### config.mk
export PLATFORM = asap7
export DESIGN_NAME = mul_div_unit
export DESIGN_NICKNAME = d
export VERILOG_FILES = /design/src/rtl/mul_div_unit.sv
export SDC_FILE = /design/constraint.sdc
export NUM_CORES = 1
export LEC_CHECK = 0
export ABC_AREA = 1
export BUFFER_PORTS_ARGS = -buffer_cell BUFx2_ASAP7_75t_R
export CORE_ASPECT_RATIO = 0.9
export CORE_MARGIN = 2
export CORE_UTILIZATION = 60
export CORNER = BC
export DETAILED_ROUTE_END_ITERATION = 6
export PLACE_DENSITY = 0.8
export REMOVE_ABC_BUFFERS = 1
export SLEW_MARGIN = 20
export SYNTH_ARGS = -nofsm -noshare
export SYNTH_HDL_FRONTEND = slang
export SYNTH_SLANG_ARGS = --single-unit
### constraint.sdc
# times in ps, capacitances in fF
create_clock -name Clk -period 450 [get_ports Clk]
set_input_delay 22.5 -clock Clk [delete_from_list [all_inputs] [get_ports Clk]]
set_output_delay 22.5 -clock Clk [all_outputs]
set_load 1 [all_outputs]
### src/rtl/mul_div_unit.sv
// Iterative RV32M multiply/divide unit: radix-2 shift-add multiply and restoring
// divide on operand magnitudes, fixed DWIDTH+1 cycle latency, registered result.
module mul_div_unit #(
  parameter int unsigned DWIDTH = 32
) (
  input  logic              Clk,
  input  logic              Reset_N,
  input  logic              MD_Start,
  input  logic [2:0]        MD_OP,
  input  logic [DWIDTH-1:0] MD_In_A,
  input  logic [DWIDTH-1:0] MD_In_B,
  output logic [DWIDTH-1:0] MD_Out,
  output logic              MD_Busy,
  output logic              MD_Done
);

  localparam int unsigned CW = (DWIDTH > 1) ? $clog2(DWIDTH) : 1;

  typedef enum logic [1:0] {S_IDLE, S_CALC, S_FIN} state_e;

  state_e            state_q, state_d;
  logic [CW-1:0]     cnt_q, cnt_d;
  logic [2:0]        op_q, op_d;
  logic [DWIDTH-1:0] m_q, m_d;
  logic [DWIDTH-1:0] hi_q, hi_d;
  logic [DWIDTH-1:0] lo_q, lo_d;
  logic [DWIDTH-1:0] a_orig_q, a_orig_d;
  logic              neg_q, neg_d;
  logic              neg_a_q, neg_a_d;
  logic              dz_q, dz_d;
  logic              ovf_q, ovf_d;
  logic [DWIDTH-1:0] out_q, out_d;
  logic              done_q, done_d;

  // Operand sign decode at latch time
  logic              a_sgn, b_sgn, sa, sb;
  logic [DWIDTH-1:0] mag_a, mag_b;

  assign a_sgn = (MD_OP == 3'b001) || (MD_OP == 3'b010) || (MD_OP == 3'b100) || (MD_OP == 3'b110);
  assign b_sgn = (MD_OP == 3'b001) || (MD_OP == 3'b100) || (MD_OP == 3'b110);
  assign sa    = a_sgn & MD_In_A[DWIDTH-1];
  assign sb    = b_sgn & MD_In_B[DWIDTH-1];
  assign mag_a = sa ? -MD_In_A : MD_In_A;
  assign mag_b = sb ? -MD_In_B : MD_In_B;

  // One multiply step: conditional add of multiplicand, then shift {carry,hi,lo} right
  logic [DWIDTH:0] mul_sum;
  assign mul_sum = {1'b0, hi_q} + (lo_q[0] ? {1'b0, m_q} : {(DWIDTH+1){1'b0}});

  // One restoring-divide step; the true difference always fits DWIDTH bits when taken
  logic [DWIDTH:0]   div_shift;
  logic              div_ok;
  logic [DWIDTH-1:0] div_diff;
  assign div_shift = {hi_q, lo_q[DWIDTH-1]};
  assign div_ok    = div_shift[DWIDTH] | (div_shift[DWIDTH-1:0] >= m_q);
  assign div_diff  = div_shift[DWIDTH-1:0] - m_q;

  // Sign fix-up and result select
  logic [2*DWIDTH-1:0] prod, prod_s;
  logic [DWIDTH-1:0]   quo_s, rem_s, result_c;

  assign prod   = {hi_q, lo_q};
  assign prod_s = neg_q ? -prod : prod;
  assign quo_s  = neg_q ? -lo_q : lo_q;
  assign rem_s  = neg_a_q ? -hi_q : hi_q;

  always_comb begin
    result_c = '0;
    if (op_q[2]) begin
      if (op_q[1]) result_c = dz_q ? a_orig_q : (ovf_q ? '0 : rem_s);
      else         result_c = dz_q ? '1 : (ovf_q ? a_orig_q : quo_s);
    end else begin
      result_c = (op_q[1:0] == 2'b00) ? prod_s[DWIDTH-1:0] : prod_s[2*DWIDTH-1:DWIDTH];
    end
  end

  always_comb begin
    state_d  = state_q;
    cnt_d    = cnt_q;
    op_d     = op_q;
    m_d      = m_q;
    hi_d     = hi_q;
    lo_d     = lo_q;
    a_orig_d = a_orig_q;
    neg_d    = neg_q;
    neg_a_d  = neg_a_q;
    dz_d     = dz_q;
    ovf_d    = ovf_q;
    out_d    = out_q;
    done_d   = 1'b0;
    case (state_q)
      S_IDLE: begin
        if (MD_Start) begin
          state_d  = S_CALC;
          cnt_d    = '0;
          op_d     = MD_OP;
          hi_d     = '0;
          m_d      = MD_OP[2] ? mag_b : mag_a;
          lo_d     = MD_OP[2] ? mag_a : mag_b;
          a_orig_d = MD_In_A;
          neg_d    = sa ^ sb;
          neg_a_d  = sa;
          dz_d     = (MD_In_B == '0);
          ovf_d    = a_sgn && b_sgn && MD_OP[2] &&
                     (MD_In_A == {1'b1, {(DWIDTH-1){1'b0}}}) && (MD_In_B == '1);
        end
      end
      S_CALC: begin
        if (op_q[2]) begin
          hi_d = div_ok ? div_diff : div_shift[DWIDTH-1:0];
          lo_d = {lo_q[DWIDTH-2:0], div_ok};
        end else begin
          hi_d = mul_sum[DWIDTH:1];
          lo_d = {mul_sum[0], lo_q[DWIDTH-1:1]};
        end
        cnt_d = cnt_q + CW'(1);
        if (cnt_q == CW'(DWIDTH-1)) state_d = S_FIN;
      end
      S_FIN: begin
        state_d = S_IDLE;
        done_d  = 1'b1;
        out_d   = result_c;
      end
      default: state_d = S_IDLE;
    endcase
  end

  always_ff @(posedge Clk or negedge Reset_N) begin
    if (!Reset_N) begin
      state_q  <= S_IDLE;
      cnt_q    <= '0;
      op_q     <= '0;
      m_q      <= '0;
      hi_q     <= '0;
      lo_q     <= '0;
      a_orig_q <= '0;
      neg_q    <= 1'b0;
      neg_a_q  <= 1'b0;
      dz_q     <= 1'b0;
      ovf_q    <= 1'b0;
      out_q    <= '0;
      done_q   <= 1'b0;
    end else begin
      state_q  <= state_d;
      cnt_q    <= cnt_d;
      op_q     <= op_d;
      m_q      <= m_d;
      hi_q     <= hi_d;
      lo_q     <= lo_d;
      a_orig_q <= a_orig_d;
      neg_q    <= neg_d;
      neg_a_q  <= neg_a_d;
      dz_q     <= dz_d;
      ovf_q    <= ovf_d;
      out_q    <= out_d;
      done_q   <= done_d;
    end
  end

  assign MD_Busy = (state_q != S_IDLE);
  assign MD_Out  = out_q;
  assign MD_Done = done_q;

endmodule

==> run summary, run 1 <==
status: complete, no violations
critical path, cell by cell: INVx1, NOR2x1, FAx1, INVx1, NOR2x1, OAI21x1, OAI21x1, AOI21x1, OAI21x1, BUFx6f, OAI21x1, AOI21x1, OAI21x1, NAND2x2
TritonCTS Buffers: 17
Fmax: 2480 MHz
die area: 825 um2
Least-Margin Pin Slew: 253 ps
sequential area share after synthesis: 18.1%
power density cells: 25800 nW/um2
RSZ-0062 raised after global routing: no
vias in the first global route: 26944
minimum clock period: 403 ps
Area after DPL: 374 um2
CP arrival: 451 ps
Buffers on Ports: 103
First-pass DRT Iterations: 6
Mapped Area: 367 um2
clock sinks: 175
proportion of layout cells with a drive suffix above 1: 23.7%
Synth Instances: 3224
final cell count without fillers: 3731
CP required: 498 ps
CTS tree: built
HP Class: input pin to flop
clock tree buffer depth: 2
largest area contributor in the netlist: DFFASRHQNx1
Clk Latency, worst-skew pair: 69 ps
CP max-delay cell: DFFASRHQNx1
Final Wtd Congestion: 0.670
maxcap violations: 0
CP Launch Type: flop
Post-Syn Area per Cell: 0.114 um2
DIE WIDTH: 30.1 um
antenna cells: 0
first-pass GRT wire length: 15.7 mm
commonest non-fill, non-tap cell in the layout: NAND2x1
Seq cells post-synth: 175
final setup fails: 0
CP top delay family: compound AO/OA/AOI/OAI gates
Routed WL per cell: 2.88 um
most frequent CP cell: OAI21x1
htree depth: 4
Synth top area share: 18.1%
Core Rows: 86
final max-slew violation count: 0
fin crit share: 89.5%
Crit Path Category: flop to flop
CTS Hold Buffers Added: 132
I/O Pins: 104
relative slew slack: 20.8%
Fillers: 3113
Leak: 222 nW
final global-route overflow total: 0
synth top area cells: DFFASRHQNx1 18%, AOI21x1 11%, OAI21x1 10%
vias post-DR: 31056
Final nets: 3573
Via density: 8.32
largest net degree at the start of global routing: 93
YS warnings: 1
CTS resizes: 0
Final Hold Vio Count: 0
Starting Density: 60.8%
Final HPWL DP: 8.40 mm
Buf+Inv Stages, Crit Path: 3
worst vdd ir: 11.4 mV
post-route ant nets: 0
Post-Layout Inst Area: 392 um2
synth unique cells: 49
CP Max Fanout: 38
Setup Skew: 11.2 ps
synthesis-to-layout area growth: 6.99%
commonest non-fill, non-tap cells in the layout: 396 x NAND2x1, 380 x NOR2x1, 361 x INVx1
Die Span Y: 27.5 um
Root Driver: BUFx8
slowest stage delay, CP: 65 ps
aggregate global-route resource usage: 15.1%
DP Cell Count: 3566
number of DRC markers in iteration 0: 573
# DRC: 0
setup bufs post-CTS: 0
Worst-path clk slew: 13 ps
Crit. End Element: flop
Core Box Area: 603 um2
DRT Wirelength: 10.8 mm
==> final timing paths <==
kind,from,to,slack (ps),depth (start not counted)
worst min-delay path,MD_In_A[1],a_orig_q[1],0.7,4
max in group asynchronous,Reset_N,MD_Out[28],386,4
worst min register to register,MD_Out[3],MD_Out[3],38,1
worst max register to register,lo_q[31],hi_q[25],47,14
worst max-delay path,lo_q[31],hi_q[25],47,14
min in group asynchronous,Reset_N,hi_q[6],2,4
==> stage by stage <==
stage,power (mW),util [%],hold slack (ps),TNS [ps],setup WS [ps]
2_1_floorplan,8.46,-,5.60,-25464,-363
3_3_place_gp,9.05,62.1,37.0,0,84.7
3_5_place_dp,9.14,62.1,36.5,0,72.8
4_1_cts,9.95,65.0,0.0889,0,64.0
5_1_grt,10.4,65.0,0.394,0,45.7
6_report,10.1,65.0,0.660,0,47.2
==> sequential cells by signal (all words and copies together) (netlist names) <==
name,cells
MD_Done,1
MD_Out,32
a_orig_q,32
cnt_q,5
dz_q,1
hi_q,32
lo_q,32
m_q,32
neg_a_q,1
neg_q,1
op_q,3
ovf_q,1
state_q,2
==> final cells by class <==
class	count	area [um2]	area share, %
Multi-Input combinational cell	2469	265	67.7
Tap cell	216	6.30	1.61
Sequential cell	175	66.3	16.9
Inverter	394	17.8	4.54
Clock inverter	10	1.63	0.416
Tie cell	175	7.65	1.95
Clock buffer	22	6.47	1.65
Timing Repair Buffer	270	20.6	5.26
==> worst min-delay path, stage by stage <==
cell	delay, ps
BUFx2	10
BUFx2	16
BUFx2	15
AO21x1	14
==> where the power goes <==
group          total (mW)  switching, mW  internal (mW)
logic                7.85           4.64           3.21
clock network       0.726          0.293          0.433
registers            1.55          0.600          0.947
==> metal layers <==
layer	up-vias	track usage, %	wire (um)
M7	-	0	0
M3	3168	29.5	5040
M2	16598	34.9	3260
M4	318	6.50	2060
M6	0	0.380	52
M1	10933	-	-
M5	39	2.98	325
==> synthesized netlist by cell type (all sizes together) <==
| master | instances |
|---|---|
| OA22 | 5 |
| AND2 | 103 |
| XNOR2 | 50 |
| AND4 | 27 |
| XOR2 | 136 |
| TIEHI | 1 |
| AO32 | 6 |
| OR4 | 12 |
| NAND2 | 425 |
| AND3 | 67 |
| OAI21 | 327 |
| OR3 | 6 |
| OAI22 | 12 |
| NAND3 | 46 |
| OR5 | 2 |
| BUF | 185 |
| OA21 | 115 |
| INV | 394 |
| NOR2 | 423 |
| DFFASRHQN | 175 |
| AOI21 | 340 |
| AO221 | 16 |
| AO21 | 270 |
| NOR3 | 30 |
| AND5 | 4 |
| AOI211 | 4 |
| OA211 | 2 |
| OR2 | 15 |
| AOI22 | 16 |
| AO22 | 9 |
| FA | 1 |
==> kinds of logic after synthesis <==
kind of cell,synth area share [%]
other,0.0119
AOI/OAI and AO/OA,33.6
DFF,18.1
buffers and inverters,9.51
and+or+nand+nor,30.6
adders and majority gates,0.0557
xor gates and xnor gates,8.15
Power figures use the tool's default switching activity.
==> run 2: changes to the inputs <==
--- a/config.mk
+++ b/config.mk
@@ -13,6 +13,7 @@
 export CORNER = BC
 export DETAILED_ROUTE_END_ITERATION = 6
 export PLACE_DENSITY = 0.8
+export RECOVER_POWER = 50
 export REMOVE_ABC_BUFFERS = 1
 export SLEW_MARGIN = 20
 export SYNTH_ARGS = -nofsm -noshare
==> run 2 against run 1 <==
Against the previous run: flip-flop and latch count unchanged; count of clock-buffer cells in the layout unchanged; clock skew decreased by 0.63 ps; clock power about the same; largest cell class unchanged.
==> run summary, run 2 (synthesis gave the netlist of run 1 again) <==
CTS tree: built
CP Launch Type: flop
fin crit share: 89.5%
Fillers: 3115
First-pass DRT Iterations: 6
CP top delay family: compound AO/OA/AOI/OAI gates
min-delay src: MD_In_A[1]
Final HPWL DP: 8.40 mm
reg-to-reg setup timing slack: 47 ps
clock sinks: 175
CP required: 497 ps
antenna cells: 0
Root Driver: BUFx8
Buffers on Ports: 103
DP Cell Count: 3566
minimum clock period: 403 ps
RR Endpoint: hi_q[25]
Setup Skew: 10.6 ps
CP arrival: 450 ps
Worst-path clk slew: 13 ps
Final Hold Vio Count: 0
die area: 825 um2
Hold Path Sink: a_orig_q[1]
TritonCTS Buffers: 17
Most Used Layer, Global Route: M2
crit path from: lo_q[31]
Final Wtd Congestion: 0.670
maxcap violations: 0
grt M3 use: 29.5%
CP max-delay cell: DFFASRHQNx1
Core Box Area: 603 um2
Reg2Reg Depth: 14
Core Rows: 86
I/O Pins: 104
first-pass GRT wire length: 15.7 mm
aggregate global-route resource usage: 15.1%
synthesis-to-layout area growth: 6.96%
worst vdd ir: 11.4 mV
Crit. End Element: flop
critical path, cell by cell: INVx1, NOR2x1, FAx1, INVx1, NOR2x1, OAI21x1, OAI21x1, AOI21x1, OAI21x1, BUFx6f, OAI21x1, AOI21x1, OAI21x1, NAND2x2
Clk Latency, worst-skew pair: 68 ps
Leak: 222 nW
commonest non-fill, non-tap cells in the layout: 396 x NAND2x1, 380 x NOR2x1, 361 x INVx1
DIE WIDTH: 30.1 um
relative slew slack: 4.72%
Least-Margin Pin Slew: 305 ps
pre-CTS setup slack: 72.8 ps
Fmax: 2480 MHz
proportion of layout cells with a drive suffix above 1: 23.7%
number of DRC markers in iteration 0: 578
most frequent CP cell: OAI21x1
status: complete, no violations
vias in the first global route: 26944
HP Class: input pin to flop
CP Max Fanout: 38
post-route ant nets: 0
final global-route overflow total: 0
M2 usage: 34.9%
hold path depth: 4
Final WS setup: 47.4 ps
Crit Path Category: flop to flop
Final nets: 3573
Routed WL per cell: 2.88 um
commonest non-fill, non-tap cell in the layout: NAND2x1
largest net degree at the start of global routing: 93
Buf+Inv Stages, Crit Path: 3
Starting Density: 60.8%
Reg-to-Reg Start: lo_q[31]
Via density: 8.32
clock tree buffer depth: 2
final max-slew violation count: 0
slowest stage delay, CP: 65 ps
final setup fails: 0
RSZ-0062 raised after global routing: no
Die Span Y: 27.5 um
# DRC: 0
power density cells: 25800 nW/um2
global routing usage on M4: 6.50%
htree depth: 4
setup bufs post-CTS: 0
vias post-DR: 31058
final cell count without fillers: 3731
DRT Wirelength: 10.8 mm
[run 2: worst max path at each step]
| stage | to | cells past startpoint | slack, ps |
|---|---|---|---|
| 2_1_floorplan | MD_Out[3] | 4 | -363 |
| 4_1_cts | hi_q[26] | 14 | 64 |
| 5_1_grt | hi_q[25] | 14 | 46 |
| 3_3_place_gp | hi_q[26] | 14 | 85 |
| 6_report | hi_q[25] | 14 | 47 |
| 3_5_place_dp | hi_q[26] | 14 | 73 |
[run 2: repair_timing]
| action | CTS | global route |
|---|---|---|
| setup endpoints to repair | 0 | 0 |
| hold buffers | 132 | 1 |
| endpoints found under the hold margin | 101 | 1 |
| gates resized for setup | 0 | 0 |
[run 2: cell type report]
class                           count  area, um2  share of cell area [%]
Clock buffer                       22       6.47                    1.65
Tie cell                          175       7.65                    1.95
Sequential cell                   175       66.3                    16.9
Clock inverter                     10       1.63                   0.416
Inverter                          394       17.8                    4.54
Multi-Input combinational cell   2469        265                    67.7
Timing Repair Buffer              270       20.5                    5.23
Tap cell                          216       6.30                    1.61
[run 2: per-stage QoR]
step                      hold WS (ps)  power, mW  TNS [ps]  area [um2]  utilization, %
final                             2.10       10.1         0         392            65.0
after global routing             0.394       10.4         0         392            65.0
after global placement            37.0       9.05         0         374            62.1
after detailed placement          36.5       9.14         0         374            62.1
after CTS                       0.0889       9.95         0         392            65.0
after floorplan                   5.60       8.46    -25464         357               -
[run 2: worst min-delay path, delay by kind of cell]
kind | cells | cell delay, ps
buf+inv | 3 | 41
compound gates | 1 | 14
[run 2: power by group]
group | internal [mW] | total (mW) | leakage, nW | switching (mW)
combinational | 3.21 | 7.85 | 195 | 4.64
sequential | 0.948 | 1.55 | 20.1 | 0.600
clock | 0.433 | 0.726 | 7.35 | 0.293
total | 4.59 | 10.1 | 222 | 5.53
[run 2: per-layer routing]
layer,vias to the layer above,routed length [um]
M1,10933,-
M2,16618,3270
M4,308,2050
M5,33,327
M7,-,0
M6,0,64
M3,3166,5050
==> run 3: changes to the inputs <==
--- a/config.mk
+++ b/config.mk
@@ -13,7 +13,7 @@
 export CORNER = BC
 export DETAILED_ROUTE_END_ITERATION = 6
 export PLACE_DENSITY = 0.8
-export RECOVER_POWER = 50
+export RECOVER_POWER = 100
 export REMOVE_ABC_BUFFERS = 1
 export SLEW_MARGIN = 20
 export SYNTH_ARGS = -nofsm -noshare
==> run 3 against run 2 <==
Against the previous run: the flow now finishes with violations (max-capacitance violations, max-slew violations); largest power group unchanged; critical path depth down 8; total power up 0.30%; count of clock-buffer cells in the layout unchanged; via count rose by 0.31%; wire length shrank 0.12%; non-clock buffer count unchanged; first-iteration DRC count down 0.52%; flip-flop and latch count unchanged; clock skew up 0.80 ps; global-route usage did not move.
==> run summary, run 3 (synthesis gave the netlist of run 1 again) <==
CP Max Fanout: 64
minimum clock period: 418 ps
final cell count without fillers: 3731
largest net degree at the start of global routing: 93
Worst-path clk slew: 14 ps
number of DRC markers in iteration 0: 575
Die Span Y: 27.5 um
Via density: 8.35
DRT Wirelength: 10.7 mm
synthesis-to-layout area growth: 6.91%
TritonCTS Buffers: 17
Crit. End Element: flop
setup TNS: 0 ps
Least-Margin Pin Slew: 356 ps
min-delay src: MD_In_A[1]
vias in the first global route: 26944
Fmax: 2390 MHz
CP arrival: 475 ps
violated checks: max-capacitance violations, max-slew violations
vias post-DR: 31154
clock tree buffer depth: 2
I/O Pins: 104
crit path from: state_q[0]
commonest non-fill, non-tap cell in the layout: NAND2x1
Reg area: 66.3 um2
CTS resizes: 0
Routed WL per cell: 2.88 um
Fillers: 3121
Clk Latency, worst-skew pair: 69 ps
die area: 825 um2
power density cells: 25900 nW/um2
relative slew slack: -11.1%
Core Box Area: 603 um2
aggregate global-route resource usage: 15.1%
HP Class: input pin to flop
Leak: 222 nW
Setup Skew: 11.4 ps
CP required: 507 ps
Core Rows: 86
DP Cell Count: 3566
antenna cells: 0
Final nets: 3573
Root Driver: BUFx8
Starting Density: 60.8%
fin crit share: 93.0%
# DRC: 0
status: finished with violations
first-pass GRT wire length: 15.7 mm
final setup fails: 0
Reg-to-Reg Start: state_q[0]
commonest non-fill, non-tap cells in the layout: 396 x NAND2x1, 380 x NOR2x1, 362 x INVx1
CTS tree: built
Final HPWL DP: 8.40 mm
final global-route overflow total: 0
final max-slew violation count: 81
post-route ant nets: 0
First-pass DRT Iterations: 6
htree depth: 4
RSZ-0062 raised after global routing: no
Buffers on Ports: 103
CP Launch Type: flop
clock sinks: 175
Final Wtd Congestion: 0.670
Crit Path Category: flop to flop
maxcap violations: 1
Final Hold Vio Count: 0
area occupied by multi-input gates: 265 um2
proportion of layout cells with a drive suffix above 1: 23.7%
DIE WIDTH: 30.1 um
worst vdd ir: 11.5 mV
[run 3: cell count changes in the layout (fill, tap and decap cells not counted)]
cell / change
INVx1: +1
AND3x1: +1
BUFx3: -6
BUFx2: +7
AND3x2: -1
BUFx6f: -1
INVx2: -1
[run 3: final timing paths]
kind                          endpoint  slack (ps)  cells past startpoint
setup reg to reg           a_orig_q[6]          32                      6
hold reg to reg              MD_Out[3]          39                      1
setup / recovery           a_orig_q[6]          32                      6
hold / removal             a_orig_q[1]         0.3                      4
min in group asynchronous      hi_q[6]          14                      4
max in group asynchronous   MD_Out[28]         325                      4
[run 3: area by class of cell]
cell class | instances | area share, %
multi-input cells | 2469 | 67.7
repair buffers | 270 | 5.19
clock inverters | 10 | 0.417
inverters | 394 | 4.54
tie cells | 175 | 1.95
flip-flops and latches | 175 | 16.9
clock buffers | 22 | 1.65
well taps | 216 | 1.61
[run 3: layer usage]
layer  wire [um]  global-route usage (%)  part of all wire, %  vias to the layer above
M5           323                    2.98                  3.0                       26
M4          2090                    6.50                   19                      313
M6            40                   0.380                 0.37                        0
M2          3260                    34.9                   30                    16654
M1             -                       -                    -                    10933
M3          5030                    29.5                   47                     3228
M7             0                       0                    0                        -
[run 3: report_power, final]
group / switching [mW] / internal, mW
registers: 0.598 / 0.948
clock network: 0.293 / 0.433
logic: 4.64 / 3.24
total: 5.53 / 4.62
[run 3: per-stage QoR]
step                power, mW  worst slack (ps)  cell area [um2]  utilization, %  hold slack, ps
floorplan                8.46              -363              357               -            5.60
global placement         9.05              84.7              374            62.1            37.0
detailed placement       9.14              72.8              374            62.1            36.5
CTS                      9.95              64.0              392            65.0          0.0889
global route             10.4              27.3              392            65.0           0.394
finish                   10.2              31.6              392            65.0           0.310
[run 3: worst max-delay path, stage by stage, from the launching register on]
cell,delay [ps]
DFFASRHQNx1,40
BUFx2,32
AND3x1,103
BUFx2,100
NOR2x1,24
AO21x1,22
BUFx2,15
[run 3: what timing repair did]
item                      4_1_cts  5_1_grt
hold endpoints to repair      101        1
setup buffers                   0        0
hold buffers                  132        1
